`config.mk`:
```
export PLATFORM = ihp-sg13g2
export DESIGN_NAME = slow_ddr_pipeline_limiter
export DESIGN_NICKNAME = d
export VERILOG_FILES = /design/src/rtl/slow_ddr_pipeline_limiter.sv
export SDC_FILE = /design/constraint.sdc
export NUM_CORES = 1
export LEC_CHECK = 0
export BUFFER_PORTS_ARGS = -buffer_cell sg13g2_buf_2
export CAP_MARGIN = 5
export CORE_ASPECT_RATIO = 2
export CORE_MARGIN = 35
export CORE_UTILIZATION = 50
export CTS_BUF_LIST = sg13g2_buf_4 sg13g2_buf_8
export DETAILED_ROUTE_END_ITERATION = 8
export PLACE_DENSITY = 0.87
export SYNTH_ARGS = -nofsm -noshare
export SYNTH_HDL_FRONTEND = slang
export SYNTH_SLANG_ARGS = --single-unit
```
`constraint.sdc`:
```
create_clock -name clk -period 1.3 [get_ports clk]
set_input_delay 0.195 -clock clk [delete_from_list [all_inputs] [get_ports clk]]
set_output_delay 0.195 -clock clk [all_outputs]
set_load 0.03 [all_outputs]
```
`src/rtl/slow_ddr_pipeline_limiter.sv`:
```
// Avalon-MM command/return pipeline stage ahead of the slow DDR clock-crossing bridge.
// Caps outstanding reads at MAX_PENDING; define SLOW_DDR_LIMITER_STATS_EN for traffic counters.
module slow_ddr_pipeline_limiter #(
  parameter int ADDR_W      = 23,
  parameter int DATA_W      = 32,
  parameter int MAX_PENDING = 8,
  parameter int CNT_W       = 4
) (
  input  logic                  clk,
  input  logic                  reset,
  input  logic [ADDR_W-1:0]     s_address,
  input  logic [ADDR_W-1:0]     s_nativeaddress,
  input  logic [DATA_W/8-1:0]   s_byteenable,
  input  logic                  s_read,
  input  logic                  s_write,
  input  logic [DATA_W-1:0]     s_writedata,
  output logic                  s_waitrequest,
  output logic [DATA_W-1:0]     s_readdata,
  output logic                  s_readdatavalid,
  output logic                  s_endofpacket,
  output logic [ADDR_W-1:0]     m_address,
  output logic [ADDR_W-1:0]     m_nativeaddress,
  output logic [DATA_W/8-1:0]   m_byteenable,
  output logic                  m_read,
  output logic                  m_write,
  output logic [DATA_W-1:0]     m_writedata,
  input  logic                  m_waitrequest,
  input  logic [DATA_W-1:0]     m_readdata,
  input  logic                  m_readdatavalid,
  input  logic                  m_endofpacket,
  output logic                  err_unexpected_rdv
`ifdef SLOW_DDR_LIMITER_STATS_EN
  ,
  output logic [31:0]           stat_reads,
  output logic [31:0]           stat_writes,
  output logic [31:0]           stat_stall_cycles
`endif
);

  logic [CNT_W-1:0] pending;
  logic [CNT_W-1:0] pending_nxt;
  logic             cmd_valid;
  logic             hold;
  logic             rd_block;
  logic             accept;
  logic             acc_rd;
  logic             acc_wr;

  assign cmd_valid     = m_read | m_write;
  assign hold          = cmd_valid & m_waitrequest;
  assign rd_block      = (pending == CNT_W'(MAX_PENDING));
  assign s_waitrequest = hold | (s_read & ~s_write & rd_block);
  assign accept        = (s_read | s_write) & ~s_waitrequest;
  // A simultaneous read+write is taken as a write; the read is discarded.
  assign acc_rd        = accept & s_read & ~s_write;
  assign acc_wr        = accept & s_write;

  always_ff @(posedge clk) begin
    if (reset) begin
      m_address       <= '0;
      m_nativeaddress <= '0;
      m_byteenable    <= '0;
      m_read          <= 1'b0;
      m_write         <= 1'b0;
      m_writedata     <= '0;
    end else if (accept) begin
      m_address       <= s_address;
      m_nativeaddress <= s_nativeaddress;
      m_byteenable    <= s_byteenable;
      m_read          <= s_read & ~s_write;
      m_write         <= s_write;
      m_writedata     <= s_writedata;
    end else if (!hold) begin
      m_read  <= 1'b0;
      m_write <= 1'b0;
    end
  end

  // Underflowing returns leave the count at zero rather than wrapping.
  always_comb begin
    pending_nxt = pending;
    unique case ({acc_rd, m_readdatavalid})
      2'b10:   pending_nxt = pending + 1'b1;
      2'b01:   if (pending != '0) pending_nxt = pending - 1'b1;
      default: pending_nxt = pending;
    endcase
  end

  always_ff @(posedge clk) begin
    if (reset) begin
      pending            <= '0;
      err_unexpected_rdv <= 1'b0;
    end else begin
      pending <= pending_nxt;
      if (m_readdatavalid && pending == '0)
        err_unexpected_rdv <= 1'b1;
    end
  end

  always_ff @(posedge clk) begin
    if (reset) begin
      s_readdata      <= '0;
      s_readdatavalid <= 1'b0;
      s_endofpacket   <= 1'b0;
    end else begin
      s_readdata      <= m_readdata;
      s_readdatavalid <= m_readdatavalid;
      s_endofpacket   <= m_endofpacket;
    end
  end

`ifdef SLOW_DDR_LIMITER_STATS_EN
  logic stall_cycle;
  assign stall_cycle = (s_read | s_write) & s_waitrequest;

  always_ff @(posedge clk) begin
    if (reset) begin
      stat_reads        <= '0;
      stat_writes       <= '0;
      stat_stall_cycles <= '0;
    end else begin
      if (acc_rd && stat_reads != '1)
        stat_reads <= stat_reads + 32'd1;
      if (acc_wr && stat_writes != '1)
        stat_writes <= stat_writes + 32'd1;
      if (stall_cycle && stat_stall_cycles != '1)
        stat_stall_cycles <= stat_stall_cycles + 32'd1;
    end
  end
`endif

endmodule

```
`ihp-sg13g2_excerpts/config.mk`:
```
# From ihp-sg13g2/config.mk (excerpt)
# The design's config.mk overrides what is set with ?=.
export DONT_USE_CELLS += \
sg13g2_lgcp_1 \
sg13g2_sighold \
sg13g2_slgcp_1 \
sg13g2_dfrbp_2
export IO_PLACER_V ?= Metal2
export IO_PLACER_H ?= Metal3
export CORE_MARGIN ?= 17.5
export PLACE_DENSITY ?= 0.65
export MIN_ROUTING_LAYER    ?= Metal2
export MAX_ROUTING_LAYER    ?= Metal5
```
`ihp-sg13g2_excerpts/tech.lef`:
```
# From ihp-sg13g2/lef/sg13g2_tech.lef (excerpt)
LAYER Metal1
  TYPE ROUTING ;
  DIRECTION HORIZONTAL ;
  PITCH 0.42 ;
  WIDTH 0.16 ;
END Metal1
LAYER Metal2
  TYPE ROUTING ;
  DIRECTION VERTICAL ;
  PITCH 0.48 ;
  WIDTH 0.20 ;
END Metal2
LAYER Metal3
  TYPE ROUTING ;
  DIRECTION HORIZONTAL ;
  PITCH 0.42 ;
  WIDTH 0.20 ;
END Metal3
LAYER Metal4
  TYPE ROUTING ;
  DIRECTION VERTICAL ;
  PITCH 0.48 ;
  WIDTH 0.20 ;
END Metal4
LAYER Metal5
  TYPE ROUTING ;
  DIRECTION HORIZONTAL ;
  PITCH 0.42 ;
  WIDTH 0.20 ;
END Metal5
# From ihp-sg13g2/lef/sg13g2_stdcell.lef (excerpt)
SITE CoreSite
  CLASS CORE ;
  SIZE 0.48 BY 3.78 ;
END CoreSite
```
`ihp-sg13g2_excerpts/setRC.tcl`:
```
# From ihp-sg13g2/setRC.tcl (excerpt)
# kohm/um and pF/um, for estimates until the routed wires are extracted.
set_layer_rc -layer Metal2 -resistance 2.53519E-03 -capacitance 1.69121E-04
set_layer_rc -layer Metal3 -resistance 1.54329E-03 -capacitance 1.82832E-04
set_layer_rc -layer Metal4 -resistance 6.31424E-04 -capacitance 1.66454E-04
set_layer_rc -layer Metal5 -resistance 6.84051E-04 -capacitance 8.57431E-05
set_wire_rc -signal -resistance 2.07259E-03 -capacitance 1.73072E-04
set_wire_rc -clock -resistance 2.48603E-03 -capacitance 1.44812E-04
```
`ihp-sg13g2_excerpts/cells.lib`:
```
/* An excerpt, not the whole library; the values are those that the flow read. Cells: for some kinds
   of gate, the type with the most total area after synthesis (run 1). It also covers part of the
   worst setup path after synthesis (run 1). Some of that path's arcs have their delay table, with
   only the index points near the path's slews and loads. Other cells, attributes and tables are
   omitted. */
/* ihp-sg13g2/lib/sg13g2_stdcell_typ_1p20V_25C.lib */
library (sg13g2_stdcell_typ_1p20V_25C) {
  delay_model : table_lookup;
  capacitive_load_unit (1,pf);
  leakage_power_unit : "1pW";
  time_unit : "1ns";
  voltage_unit : "1V";
  nom_temperature : 25;
  nom_voltage : 1.2;
  operating_conditions (sg13g2_stdcell_typ_1p20V_25C) {
    process : 1;
    temperature : 25;
    voltage : 1.2;
  }
  lu_table_template (TIMING_DELAY_7x7ds1) {
    variable_1 : input_net_transition;
    variable_2 : total_output_net_capacitance;
  }
  cell (sg13g2_a21oi_1) {
    area : 9.072;
    cell_leakage_power : 114.477;
    pin (Y) {
      direction : "output";
      function : "!((A1*A2)+B1)";
      timing () {
        related_pin : "A2";
        timing_sense : negative_unate;
        timing_type : combinational;
        cell_fall (TIMING_DELAY_7x7ds1) {
          index_1 ("0.0186, 0.0966, 0.174");
          index_2 ("0.001, 0.0234");
          values ( \
            "0.0437264, 0.138243", \
            "0.0725252, 0.175583", \
            "0.0914559, 0.207923" \
          );
        }
      }
    }
    pin (A1) {
      direction : "input";
      capacitance : 0.00301392;
    }
    pin (A2) {
      direction : "input";
      capacitance : 0.00304949;
    }
    pin (B1) {
      direction : "input";
      capacitance : 0.00287829;
    }
  }
  cell (sg13g2_buf_4) {
    area : 14.5152;
    pin (X) {
      direction : "output";
      function : "A";
      timing () {
        related_pin : "A";
        timing_sense : positive_unate;
        timing_type : combinational;
        cell_fall (TIMING_DELAY_7x7ds1) {
          index_1 ("0.0186, 0.0966, 0.174");
          index_2 ("0.001, 0.0936, 0.156");
          values ( \
            "0.0624446, 0.126646, 0.162059", \
            "0.0998451, 0.165055, 0.200625", \
            "0.124525, 0.191821, 0.227359" \
          );
        }
      }
    }
    pin (A) {
      direction : "input";
      capacitance : 0.00370215;
    }
  }
  cell (sg13g2_buf_8) {
    area : 23.5872;
    cell_leakage_power : 692.69;
    pin (X) {
      direction : "output";
      function : "A";
    }
    pin (A) {
      direction : "input";
      capacitance : 0.00856578;
    }
  }
  cell (sg13g2_dfrbpq_1) {
    area : 48.9888;
    cell_leakage_power : 510.516;
    pin (Q) {
      direction : "output";
      function : "IQ";
      timing () {
        related_pin : "CLK";
        timing_sense : non_unate;
        timing_type : rising_edge;
        cell_fall (TIMING_DELAY_7x7ds1) {
          index_1 ("0.0186, 0.0966, 0.174");
          index_2 ("0.0234, 0.039");
          values ( \
            "0.209118, 0.243731", \
            "0.246853, 0.281603", \
            "0.272107, 0.306819" \
          );
        }
      }
    }
    pin (CLK) {
      direction : "input";
      capacitance : 0.00276968;
    }
    pin (D) {
      direction : "input";
      capacitance : 0.00141962;
    }
    pin (RESET_B) {
      direction : "input";
      capacitance : 0.00508666;
    }
    ff (IQ,IQN) {
      clear : "RESET_B'";
      clocked_on : "CLK";
      next_state : "D";
    }
  }
  cell (sg13g2_nand2_1) {
    area : 7.2576;
    pin (Y) {
      direction : "output";
      function : "!(A*B)";
      timing () {
        related_pin : "A";
        timing_sense : negative_unate;
        timing_type : combinational;
        cell_fall (TIMING_DELAY_7x7ds1) {
          index_1 ("0.174, 0.3294, 0.6408");
          index_2 ("0.001, 0.0234");
          values ( \
            "0.0657727, 0.201198", \
            "0.083334, 0.257155", \
            "0.108238, 0.339725" \
          );
        }
      }
    }
    pin (A) {
      direction : "input";
      capacitance : 0.00288593;
    }
    pin (B) {
      direction : "input";
      capacitance : 0.00297812;
    }
  }
  cell (sg13g2_nand3_1) {
    area : 9.072;
    cell_leakage_power : 87.1848;
    pin (Y) {
      direction : "output";
      function : "!(A*B*C)";
    }
    pin (A) {
      direction : "input";
      capacitance : 0.00287977;
    }
    pin (B) {
      direction : "input";
      capacitance : 0.00300949;
    }
    pin (C) {
      direction : "input";
      capacitance : 0.00297917;
    }
  }
  cell (sg13g2_o21ai_1) {
    area : 9.072;
    cell_leakage_power : 126.64;
    pin (Y) {
      direction : "output";
      function : "!((A1+A2)*B1)";
      timing () {
        related_pin : "A1";
        timing_sense : negative_unate;
        timing_type : combinational;
        cell_rise (TIMING_DELAY_7x7ds1) {
          index_1 ("0.0186, 0.0966, 0.174, 0.3294");
          index_2 ("0.001, 0.0234");
          values ( \
            "0.0668415, 0.223627", \
            "0.0953483, 0.256032", \
            "0.113884, 0.283765", \
            "0.14018, 0.334521" \
          );
        }
      }
    }
    pin (A1) {
      direction : "input";
      capacitance : 0.00337155;
    }
    pin (A2) {
      direction : "input";
      capacitance : 0.0033406;
    }
    pin (B1) {
      direction : "input";
      capacitance : 0.00320963;
    }
  }
}
```
# == Word-level counts from Yosys, hierarchy flattened ==
# Index checks and enable logic that the tools add are counted.
# classes
addsub,2
eq_ne,5
mux,5
n_bitwise,11
reduce_logical,5
# op_table
operator,n
$pmux 4 s2,1
$and 1x1->1,6
$add 4x1->4 const B,1
$eq 4x4->1 const B,1
$logic_not 4->1,1
$mux 4,1
$reduce_bool 4->1,1
$sub 4x1->4 const B,1
$mux 1,3
$or 1x1->1,3
$eq 2x1->1 const B,1
$eq 2x2->1 const B,1
$ne 2x1->1 const B,1
$ne 2x2->1 const B,1
$not 1->1,2
$reduce_and 2->1,1
$reduce_bool 2->1,1
$logic_and 1x1->1,1
# totals
register_bits,123
in_bits,121
output_inout_bits,120
wordCells,39

# == Depth between registers and ports, before layout ==
# Gate-level depths: netlist (run 1).
# depth
ltp_word,11
mapped_depth,6
mapped_depth_nobuf,4

# == Worst setup path before layout (run 1) ==
# No wires, ideal clock.
# synth_path
kind,register -> register
from,register m_write
to,register m_nativeaddress[5]
setup_time_ns,0.126
arrival_time_ns,0.969
t_required_ns,1.174
setup_slack_ns,0.205
stages_incl_launch_ff,7
path_buffers,2
synth_period_minus_slack_ns,1.095
path_cell_list,dfrbpq_1 -> o21ai_1 -> nand2_1 -> buf_4 -> buf_8 -> o21ai_1 -> a21oi_1
# synth_between
elab_chain_cells,5
# synth_rtl
element,line_no,source
from (decl),25,"output logic m_write,"
from (signal assigned),71,m_write <= s_write;
$or 1x1->1,49,assign cmd_valid = m_read | m_write;
$and 1x1->1,50,assign hold = cmd_valid & m_waitrequest;
$or 1x1->1,52,assign s_waitrequest = hold | (s_read & ~s_write & rd_block);
$not 1->1,53,assign accept = (s_read | s_write) & ~s_waitrequest;
$and 1x1->1,53,
to (signal assigned),68,m_nativeaddress <= s_nativeaddress;
to (decl),22,"output logic [ADDR_W-1:0] m_nativeaddress,"
# Every way passes these cells.
# A chain may end at the register's enable or synchronous reset.

# == Final worst setup path (run 1) ==
# layout_path
from,register pending[2]
to,register m_byteenable[0]
# layout_between
elab_chain_cells,5
# layout_rtl
element,line_no,source
from (decl),40,logic [CNT_W-1:0] pending;
from (signal assigned),94,pending <= pending_nxt;
$eq 4x4->1,51,assign rd_block = (pending == CNT_W'(MAX_PENDING));
$and 1x1->1,52,
$or 1x1->1,52,
$not 1->1,53,
$and 1x1->1,53,
to (signal assigned),69,m_byteenable <= s_byteenable;
to (decl),23,"output logic [DATA_W/8-1:0] m_byteenable,"
# Every way passes these cells.

# == The excerpt's cells in the synthesized netlist (run 1) ==
# synth_cell_usage
cell,n,total_area_um2
dfrbpq_1,123,6025.6
a21oi_1,86,780.2
o21ai_1,85,771.1
nand3_1,83,753.0
buf_8,17,401.0
nand2_1,5,36.3
buf_4,1,14.5
types not in the excerpt (18),104,919.9
total,504,9701.6

# == Worst setup path after synthesis (run 1), arc by arc ==
# No wires, ideal clock.
# synth_path_start
kind,register -> register
launch_clk_at_ns,0.0000
# synth_path_arcs
cell,arc,edge_in_out,in_slew_ns,fanout,load_pF,cell_delay_ns
dfrbpq_1,CLK to Q,rise to fall,0.0000,3,0.0364,0.2290
o21ai_1,A1 to Y,fall to rise,0.1174,8,0.0224,0.2564
nand2_1,A to Y,rise to fall,0.2556,1,0.0036,0.0927
buf_4,A to X,fall to fall,0.0711,10,0.0739,0.1387
buf_8,A to X,fall to fall,0.0702,10,0.0328,0.0989
o21ai_1,A1 to Y,fall to rise,0.0294,1,0.0031,0.0855
a21oi_1,A2 to Y,rise to fall,0.0796,1,0.0014,0.0682
# synth_path_end
arrival_time_ns,0.9693
t_required_ns,1.1739
setup_slack_ns,0.2046

==> summary.md, run 1 <==
| Metric | Value |
|---|---|
| Outcome | `finished, violations left` |
| Failing checks | `fanout limit` |
| Filler cell count | `792` |
| Later-pin clock latency in the skew report | `0.30 ns` |
| Crit end category | `flip-flop` |
| VDD IR-drop max | `8.601 mV` |
| Final Non-Filler Cells | `976` |
| Nets@finish | `1,094` |
| Critical Path Max Stage Delay | `0.20 ns` |
| Place WS | `0.006979 ns` |
| CTS sink cnt | `123` |
| Min-Delay Path Depth | `2` |
| HPWL after DPL | `24,200 um` |
| Worst-path fanout max | `8` |
| Data arrival, critical path | `1.41 ns` |
| Initial DRC Count | `330` |
| Antenna cells | `0` |
| CP Class | `flip-flop to flip-flop` |
| Via Count | `5,310` |
| Fmax | `802.9 MHz` |
| Routability cong. | `0.5896` |
| Number of routed nets with antenna violations | `0` |
| Max-fanout violation count | `1` |
| Vias in the first global route | `5,171` |
| Critical path depth in cells | `7` |
| Initial antenna violation count | `0` |
| Pin count of the biggest net entering global routing | `17` |
| Register area share after synthesis | `0.6211` |
| Leak pwr | `414.1 nW` |
| Pwr dens | `739.8 mW/mm2` |
| Number of remaining DRC errors | `0` |
| Post-route minimum period | `1.246 ns` |
| Final Skew | `0.007529 ns` |
| Via density | `5.441` |
| FF-to-FF Start | `pending[2]` |
| Rel. slew slack | `0.9136` |
| Max-slew violations | `0` |
| Core area | `0.01897 mm2` |
| Reg2reg path depth | `7` |
| Layout area overhead | `47.11%` |
| Tapcells | `0` |
| Synth area leader | `dfrbpq_1` |
| H-tree lvl count | `5` |
| Total track usage | `0.08656` |
| IO Count | `241` |
| Grt total ovfl | `0` |
| Final hold vios | `0` |
| Worst setup margin | `0.05447 ns` |
| Num CTS Buffers | `49` |
| Multi-input gate area | `0.003008 mm2` |
| Commonest non-fill, non-tap cell in the layout | `buf_2` |
| Synth top area share | `0.6211` |
| Die height | `267.0 um` |
| Min-delay src | `m_readdata[1]` |
| Proportion of layout cells with a drive suffix above 1 | `0.3381` |
| WP buf/inv | `3` |
| R2R setup slack | `0.05 ns` |
| WL final | `30,010 um` |
| Cell Area, Synth | `0.009702 mm2` |
| Hold Path Class | `primary input to flip-flop` |
| Delay-heaviest family, CP | `simple AND/OR/NAND/NOR gates` |
| RSZ-0062 raised after global routing | `true` |
| Tcrit/Tclk final | `0.9581` |
| Worst-margin pin slew | `0.2165 ns` |
| Hold-fix buffers, CTS | `0` |
| Synth warnings | `1` |
| Maxcap violations | `0` |
| Die X | `168.5 um` |
| Endpoints failing setup | `0` |
| DR WL/cell | `30.75 um` |
| # rows | `51` |
| CTS root buf | `buf_8` |
| Sequential Area | `0.006026 mm2` |
| R2r endpoint | `m_byteenable[0]` |
| Top cells by area, synth | `dfrbpq_1, a21oi_1, o21ai_1` |
| Synth Instances | `504` |
| Clk slew on worst S/H paths | `0.02 ns` |
| Synthesized flop and latch total | `123` |
| Cell count after placement | `909` |
| Most frequent cells in the layout | `buf_2, dfrbpq_1, tiehi, o21ai_1, a21oi_1` |
| Mean Syn Cell Area | `19.25 um2` |
| TritonCTS clock tree | `done` |
| First-pass GRT wire length | `41,960 um` |
| Crit-path slowest cell | `dfrbpq_1` |
| Worst Hold End | `s_readdata[1]` |
| Max clock buf depth | `3` |
| Cell variety after synth | `25` |
| Crit path cell chain | `or2_1 > nor4_2 > buf_2 > buf_8 > buf_8 > o21ai_1 > a21oi_1` |
| Number of port buffers | `240` |
| Startpoint types | `flip-flop` |
| CP most frequent cell | `buf_8` |
| Die area | `0.04499 mm2` |
| Critical Path RT | `1.46 ns` |
| Drt pass-1 iters | `4` |
| Initial core utilization | `0.5114` |
| Synth Flop Type | `dfrbpq_1` |
==> cell usage after synthesis, types with 2 or more instances <==
master / n
o21ai_1: 85
buf_1: 25
buf_2: 7
nand3_1: 83
buf_8: 17
and2_1: 3
inv_1: 4
mux2_1: 2
dfrbpq_1: 123
nor2b_1: 36
nor2_1: 10
a21oi_1: 86
nand2_1: 5
nor4_1: 2
a221oi_1: 3
nand4_1: 2
nor3_1: 2
or2_1: 2
==> layer usage <==
layer	wire length, um	GRT usage
Metal5	0	0
Metal4	646	0
Metal3	13340	0.1336
Metal2	16020	0.2212
==> metrics by stage <==
step | power, mW | hold slack (ns) | TNS, ns | util | instance area (um2)
floorplan | 6.100 | 0.2851 | 0 | - | 10590
global placement | 6.479 | 0.2908 | 0 | 0.6792 | 12880
detailed placement | 6.504 | 0.2973 | 0 | 0.6800 | 12900
CTS | 10.56 | 0.01975 | 0 | 0.7431 | 14100
global route | 10.84 | 0.009788 | -0.5486 | 0.7524 | 14270
finish | 10.56 | 0.04671 | 0 | 0.7524 | 14270
==> power breakdown <==
part / switching [mW] / total (mW) / internal (mW)
registers: 0.0780 / 5.48 / 5.40
logic: 0.636 / 1.02 / 0.380
clock network: 1.30 / 4.06 / 2.76
total: 2.02 / 10.6 / 8.54
==> state kept, by name, summed over array words and instances, names as in the netlist <==
signal and cells:
m_byteenable 4, pending 4, m_write 1, m_writedata 32
m_address 23, m_nativeaddress 23, s_readdata 32, err_unexpected_rdv 1
s_readdatavalid 1, s_endofpacket 1, m_read 1
==> cell families (layout without fill, tap and decap cells) <==
group / after synthesis / count (layout) / share of synthesized area
muxes: 2 / 2 / 0.003740
other: 1 / 123 / 0.0007481
buffers and inverters: 54 / 404 / 0.07032
DFF: 123 / 123 / 0.6211
AOI/OAI and AO/OA: 175 / 175 / 0.1655
and+or+nand+nor: 149 / 149 / 0.1386
==> how the worst max path moves through the flow <==
stage                     from                 end  slack [ns]
floorplan              m_write  m_nativeaddress[5]        0.20
global placement    pending[2]       m_address[10]        0.03
detailed placement     m_write  m_nativeaddress[5]       0.007
CTS                    m_write  m_nativeaddress[5]       0.001
global route        pending[2]  m_nativeaddress[5]       -0.06
finish              pending[2]     m_byteenable[0]        0.05
==> cell type report <==
| type | count | area share |
|---|---|---|
| clock inverters | 5 | 0.001907 |
| flip-flops and latches | 123 | 0.4222 |
| inverters | 4 | 0.001526 |
| tie cells | 123 | 0.06255 |
| multi-input cells | 326 | 0.2108 |
| clock buffers | 49 | 0.08098 |
| repair buffers | 346 | 0.2201 |
==> what timing repair did <==
item | 4_1_cts | 5_1_grt
pin swaps | 1 | 7
gates resized for setup | 2 | 25
setup buffers | 0 | 13
endpoints found under the setup margin | 3 | 45
Power figures use the tool's default switching activity.
==> run 2, diff against run 1 <==
--- a/config.mk
+++ b/config.mk
@@ -5,11 +5,12 @@
 export SDC_FILE = /design/constraint.sdc
 export NUM_CORES = 1
 export LEC_CHECK = 0
+export ABC_AREA = 1
 export BUFFER_PORTS_ARGS = -buffer_cell sg13g2_buf_2
 export CAP_MARGIN = 5
 export CORE_ASPECT_RATIO = 2
 export CORE_MARGIN = 35
-export CORE_UTILIZATION = 50
+export CORE_UTILIZATION = 49
 export CTS_BUF_LIST = sg13g2_buf_4 sg13g2_buf_8
 export DETAILED_ROUTE_END_ITERATION = 8
 export PLACE_DENSITY = 0.87
==> summary.md, run 2 <==
| Metric | Value |
|---|---|
| Outcome | `finished, violations left` |
| Failing checks | `fanout limit` |
| Max-fanout violation count | `1 (unchanged)` |
| Cell Area, Synth | `0.008996 mm2 (-7.3%)` |
| Postcts setup bufs | `0 (unchanged)` |
| Clk slew on worst S/H paths | `0.02 ns (about the same)` |
| Core area | `0.01769 mm2 (-6.7%)` |
| IO Count | `241 (unchanged)` |
| R2R setup slack | `0.08 ns (+0.03 ns)` |
| Startpoint types | `flip-flop` |
| Biggest regs | `m_writedata x32, s_readdata x32` |
| HPWL after DPL | `22,430 um (-7.3%)` |
| Tapcells | `0 (unchanged)` |
| # rows | `49 (-3.9%)` |
| Synth Instances | `488 (-3.2%)` |
| Maxcap violations | `0 (unchanged)` |
| Endpoints failing setup | `0 (unchanged)` |
| Min-Delay Path Depth | `2 (unchanged)` |
| Via density | `5.071 (-6.8%)` |
| Post-route minimum period | `1.216 ns (-0.02971 ns)` |
| Crit path capture | `m_address[18]` |
| DR WL/cell | `30.68 um (-0.21%)` |
| Die area | `0.04338 mm2 (-3.6%)` |
| RSZ-0062 raised after global routing | `false` |
| Count leader, synth | `dfrbpq_1` |
| Total track usage | `0.08615 (-0.0004078)` |
| Worst-margin pin slew | `0.1982 ns (-0.01831 ns)` |
| Nets@finish | `1,052 (-3.8%)` |
| Worst-path fanout max | `7 (-1)` |
| Final Skew | `0.007961 ns (+0.0004324 ns)` |
| Critical Path Max Stage Delay | `0.23 ns (+0.03 ns)` |
| Reg2reg path depth | `8 (+1)` |
| Grt total ovfl | `0 (unchanged)` |
| Synth top area share | `0.6698 (+0.04873)` |
| R2r endpoint | `m_address[18]` |
| FF-to-FF Start | `pending[0]` |
| Initial DRC Count | `325 (-1.5%)` |
| VDD IR-drop max | `11.73 mV (+36%)` |
| Data arrival, critical path | `1.37 ns (-0.04 ns)` |
| Crit path cell chain | `nor3_2 > nand2_2 > nand3_1 > buf_8 > buf_2 > buf_1 > o21ai_1 > a21oi_1` |
| Top cells by area, synth | `dfrbpq_1, a21oi_1, o21ai_1` |
| Pin count of the biggest net entering global routing | `17 (unchanged)` |
| Fmax | `822.5 MHz (+2.4%)` |
| Number of port buffers | `240 (unchanged)` |
| Die X | `165.8 um (-1.6%)` |
| Initial antenna violation count | `0 (unchanged)` |
| CTS root buf | `buf_8` |
| Initial core utilization | `0.5085 (-0.002969)` |
| Die height | `261.6 um (-2.0%)` |
| Mean Syn Cell Area | `18.43 um2 (-4.2%)` |
| Most frequent cells in the layout | `buf_2, dfrbpq_1, tiehi, inv_1, a21oi_1` |
| Synth warnings | `1 (unchanged)` |
| Min-delay src | `m_readdata[11]` |
| Number of routed nets with antenna violations | `0 (unchanged)` |
| Via Count | `4,736 (-11%)` |
| Crit end category | `flip-flop` |
| Pwr dens | `803.6 mW/mm2 (+8.6%)` |
| Crit path from | `pending[0]` |
| Antenna cells | `0 (unchanged)` |
| Cell variety after synth | `20 (-20%)` |
| CTS sink cnt | `123 (unchanged)` |
| CP Class | `flip-flop to flip-flop` |
| Num CTS Buffers | `49 (unchanged)` |
| Synth area leader | `dfrbpq_1` |
| Max clock buf depth | `3 (unchanged)` |
| Synthesized flop and latch total | `123 (unchanged)` |
| Proportion of layout cells with a drive suffix above 1 | `0.3448 (+0.006639)` |
| Layout area overhead | `51.29%` |
| Commonest non-fill, non-tap cell in the layout | `buf_2` |
| Number of remaining DRC errors | `0 (unchanged)` |
| TritonCTS clock tree | `done` |
| Final hold vios | `0 (unchanged)` |
| Filler cell count | `722 (-8.8%)` |
| Max-slew violations | `0 (unchanged)` |
| Rel. slew slack | `0.9209 (+0.007303)` |
| Tcrit/Tclk final | `0.9352 (-0.02285)` |
| Post-route cell area | `0.01361 mm2 (-4.6%)` |
| H-tree lvl count | `5 (unchanged)` |
| Register area share after synthesis | `0.6698 (+0.04873)` |
| Critical Path RT | `1.46 ns (about the same)` |
| Total chip power | `10.94 mW (+3.6%)` |
| Top cells by count, synth | `dfrbpq_1, inv_1, a21oi_1, o21ai_1, nor2b_1` |
| Crit-path slowest cell | `dfrbpq_1` |
| Leak pwr | `368.0 nW (-11%)` |
| Hold Path Class | `primary input to flip-flop` |
| Synth Flop Type | `dfrbpq_1` |
| First-pass GRT wire length | `39,610 um (-5.6%)` |
| Vias in the first global route | `4,661 (-9.9%)` |
| WL final | `28,660 um (-4.5%)` |
| Setup_tns | `0 ns (unchanged)` |
| Routability cong. | `0.6240 (+5.8%)` |
| Drt pass-1 iters | `4 (unchanged)` |
| Placed cell area | `0.01239 mm2 (-3.9%)` |
| Later-pin clock latency in the skew report | `0.30 ns (about the same)` |
-- run 2: cell types whose count changed in the layout (fill, tap and decap cells not counted), moves of 3 or more --
cell / previous run / this run
inv_1: 9 / 95
nand3_1: 83 / 4
buf_1: 69 / 38
buf_2: 262 / 253
buf_4: 10 / 2
nor2_1: 9 / 3
nand2_2: 0 / 5
a21oi_1: 85 / 89
a221oi_1: 3 / 0
-- run 2: logic make-up after synthesis --
kind of cell	count (synthesis)	share of synthesized area
AO/OA/AOI/OAI	177	0.1797
XOR/XNOR	3	0.004841
buffers and inverters	124	0.08411
flip-flops	123	0.6698
other	1	0.0008068
AND/OR/NAND/NOR	60	0.06071
-- run 2: timing repair --
action	4_1_cts	5_1_grt
hold buffers	0	2
endpoints found under the setup margin	0	1
gates resized for setup	0	0
endpoints found under the hold margin	0	2
-- run 2: worst max-delay path, delay by kind of cell (launching register included) --
family / cells / cell delay, ns
buffers and inverters: 3 / 0.34
DFF: 1 / 0.23
AOI/OAI and AO/OA: 2 / 0.22
and+or+nand+nor: 3 / 0.29
-- run 2: metal layers --
layer / wire (um) / global-route usage
Metal5: 65 / 0
Metal4: 997 / 0.001520
Metal3: 14570 / 0.1575
Metal2: 13030 / 0.1882
-- run 2: where the power goes --
| part | internal, mW | switching, mW |
|---|---|---|
| combinational | 0.474 | 0.821 |
| sequential | 5.50 | 0.105 |
| clock | 2.76 | 1.28 |
| total | 8.73 | 2.21 |
-- run 2: worst min-delay path by stage --
stage                                    end  slack [ns]
after floorplan                   pending[3]        0.28
after global placement         m_address[19]        0.27
after detailed placement  m_nativeaddress[3]        0.28
after CTS                      s_readdata[9]        0.03
after global routing           s_readdata[0]      0.0001
final                         s_readdata[11]        0.05
-- run 2: final cells by class --
cell class,count,area (um2),area share
flip-flops and latches,123,6026,0.4427
repair buffers,302,2798,0.2056
tie cells,123,892.7,0.06559
clock inverters,5,27.22,0.002000
clock buffers,49,1156,0.08492
inverters,92,504.4,0.03706
multi-input cells,240,2206,0.1621
-- run 2: per-stage QoR --
step	setup slack [ns]	utilization	std cells	hold WS, ns
final	0.08418	0.7693	934	0.04524
after global routing	0.004071	0.7693	934	0.0001265
after CTS	0.07186	0.7674	932	0.03165
after detailed placement	0.1085	0.7005	878	0.2766
after global placement	0.1650	0.7005	878	0.2725
after floorplan	0.1644	-	610	0.2846
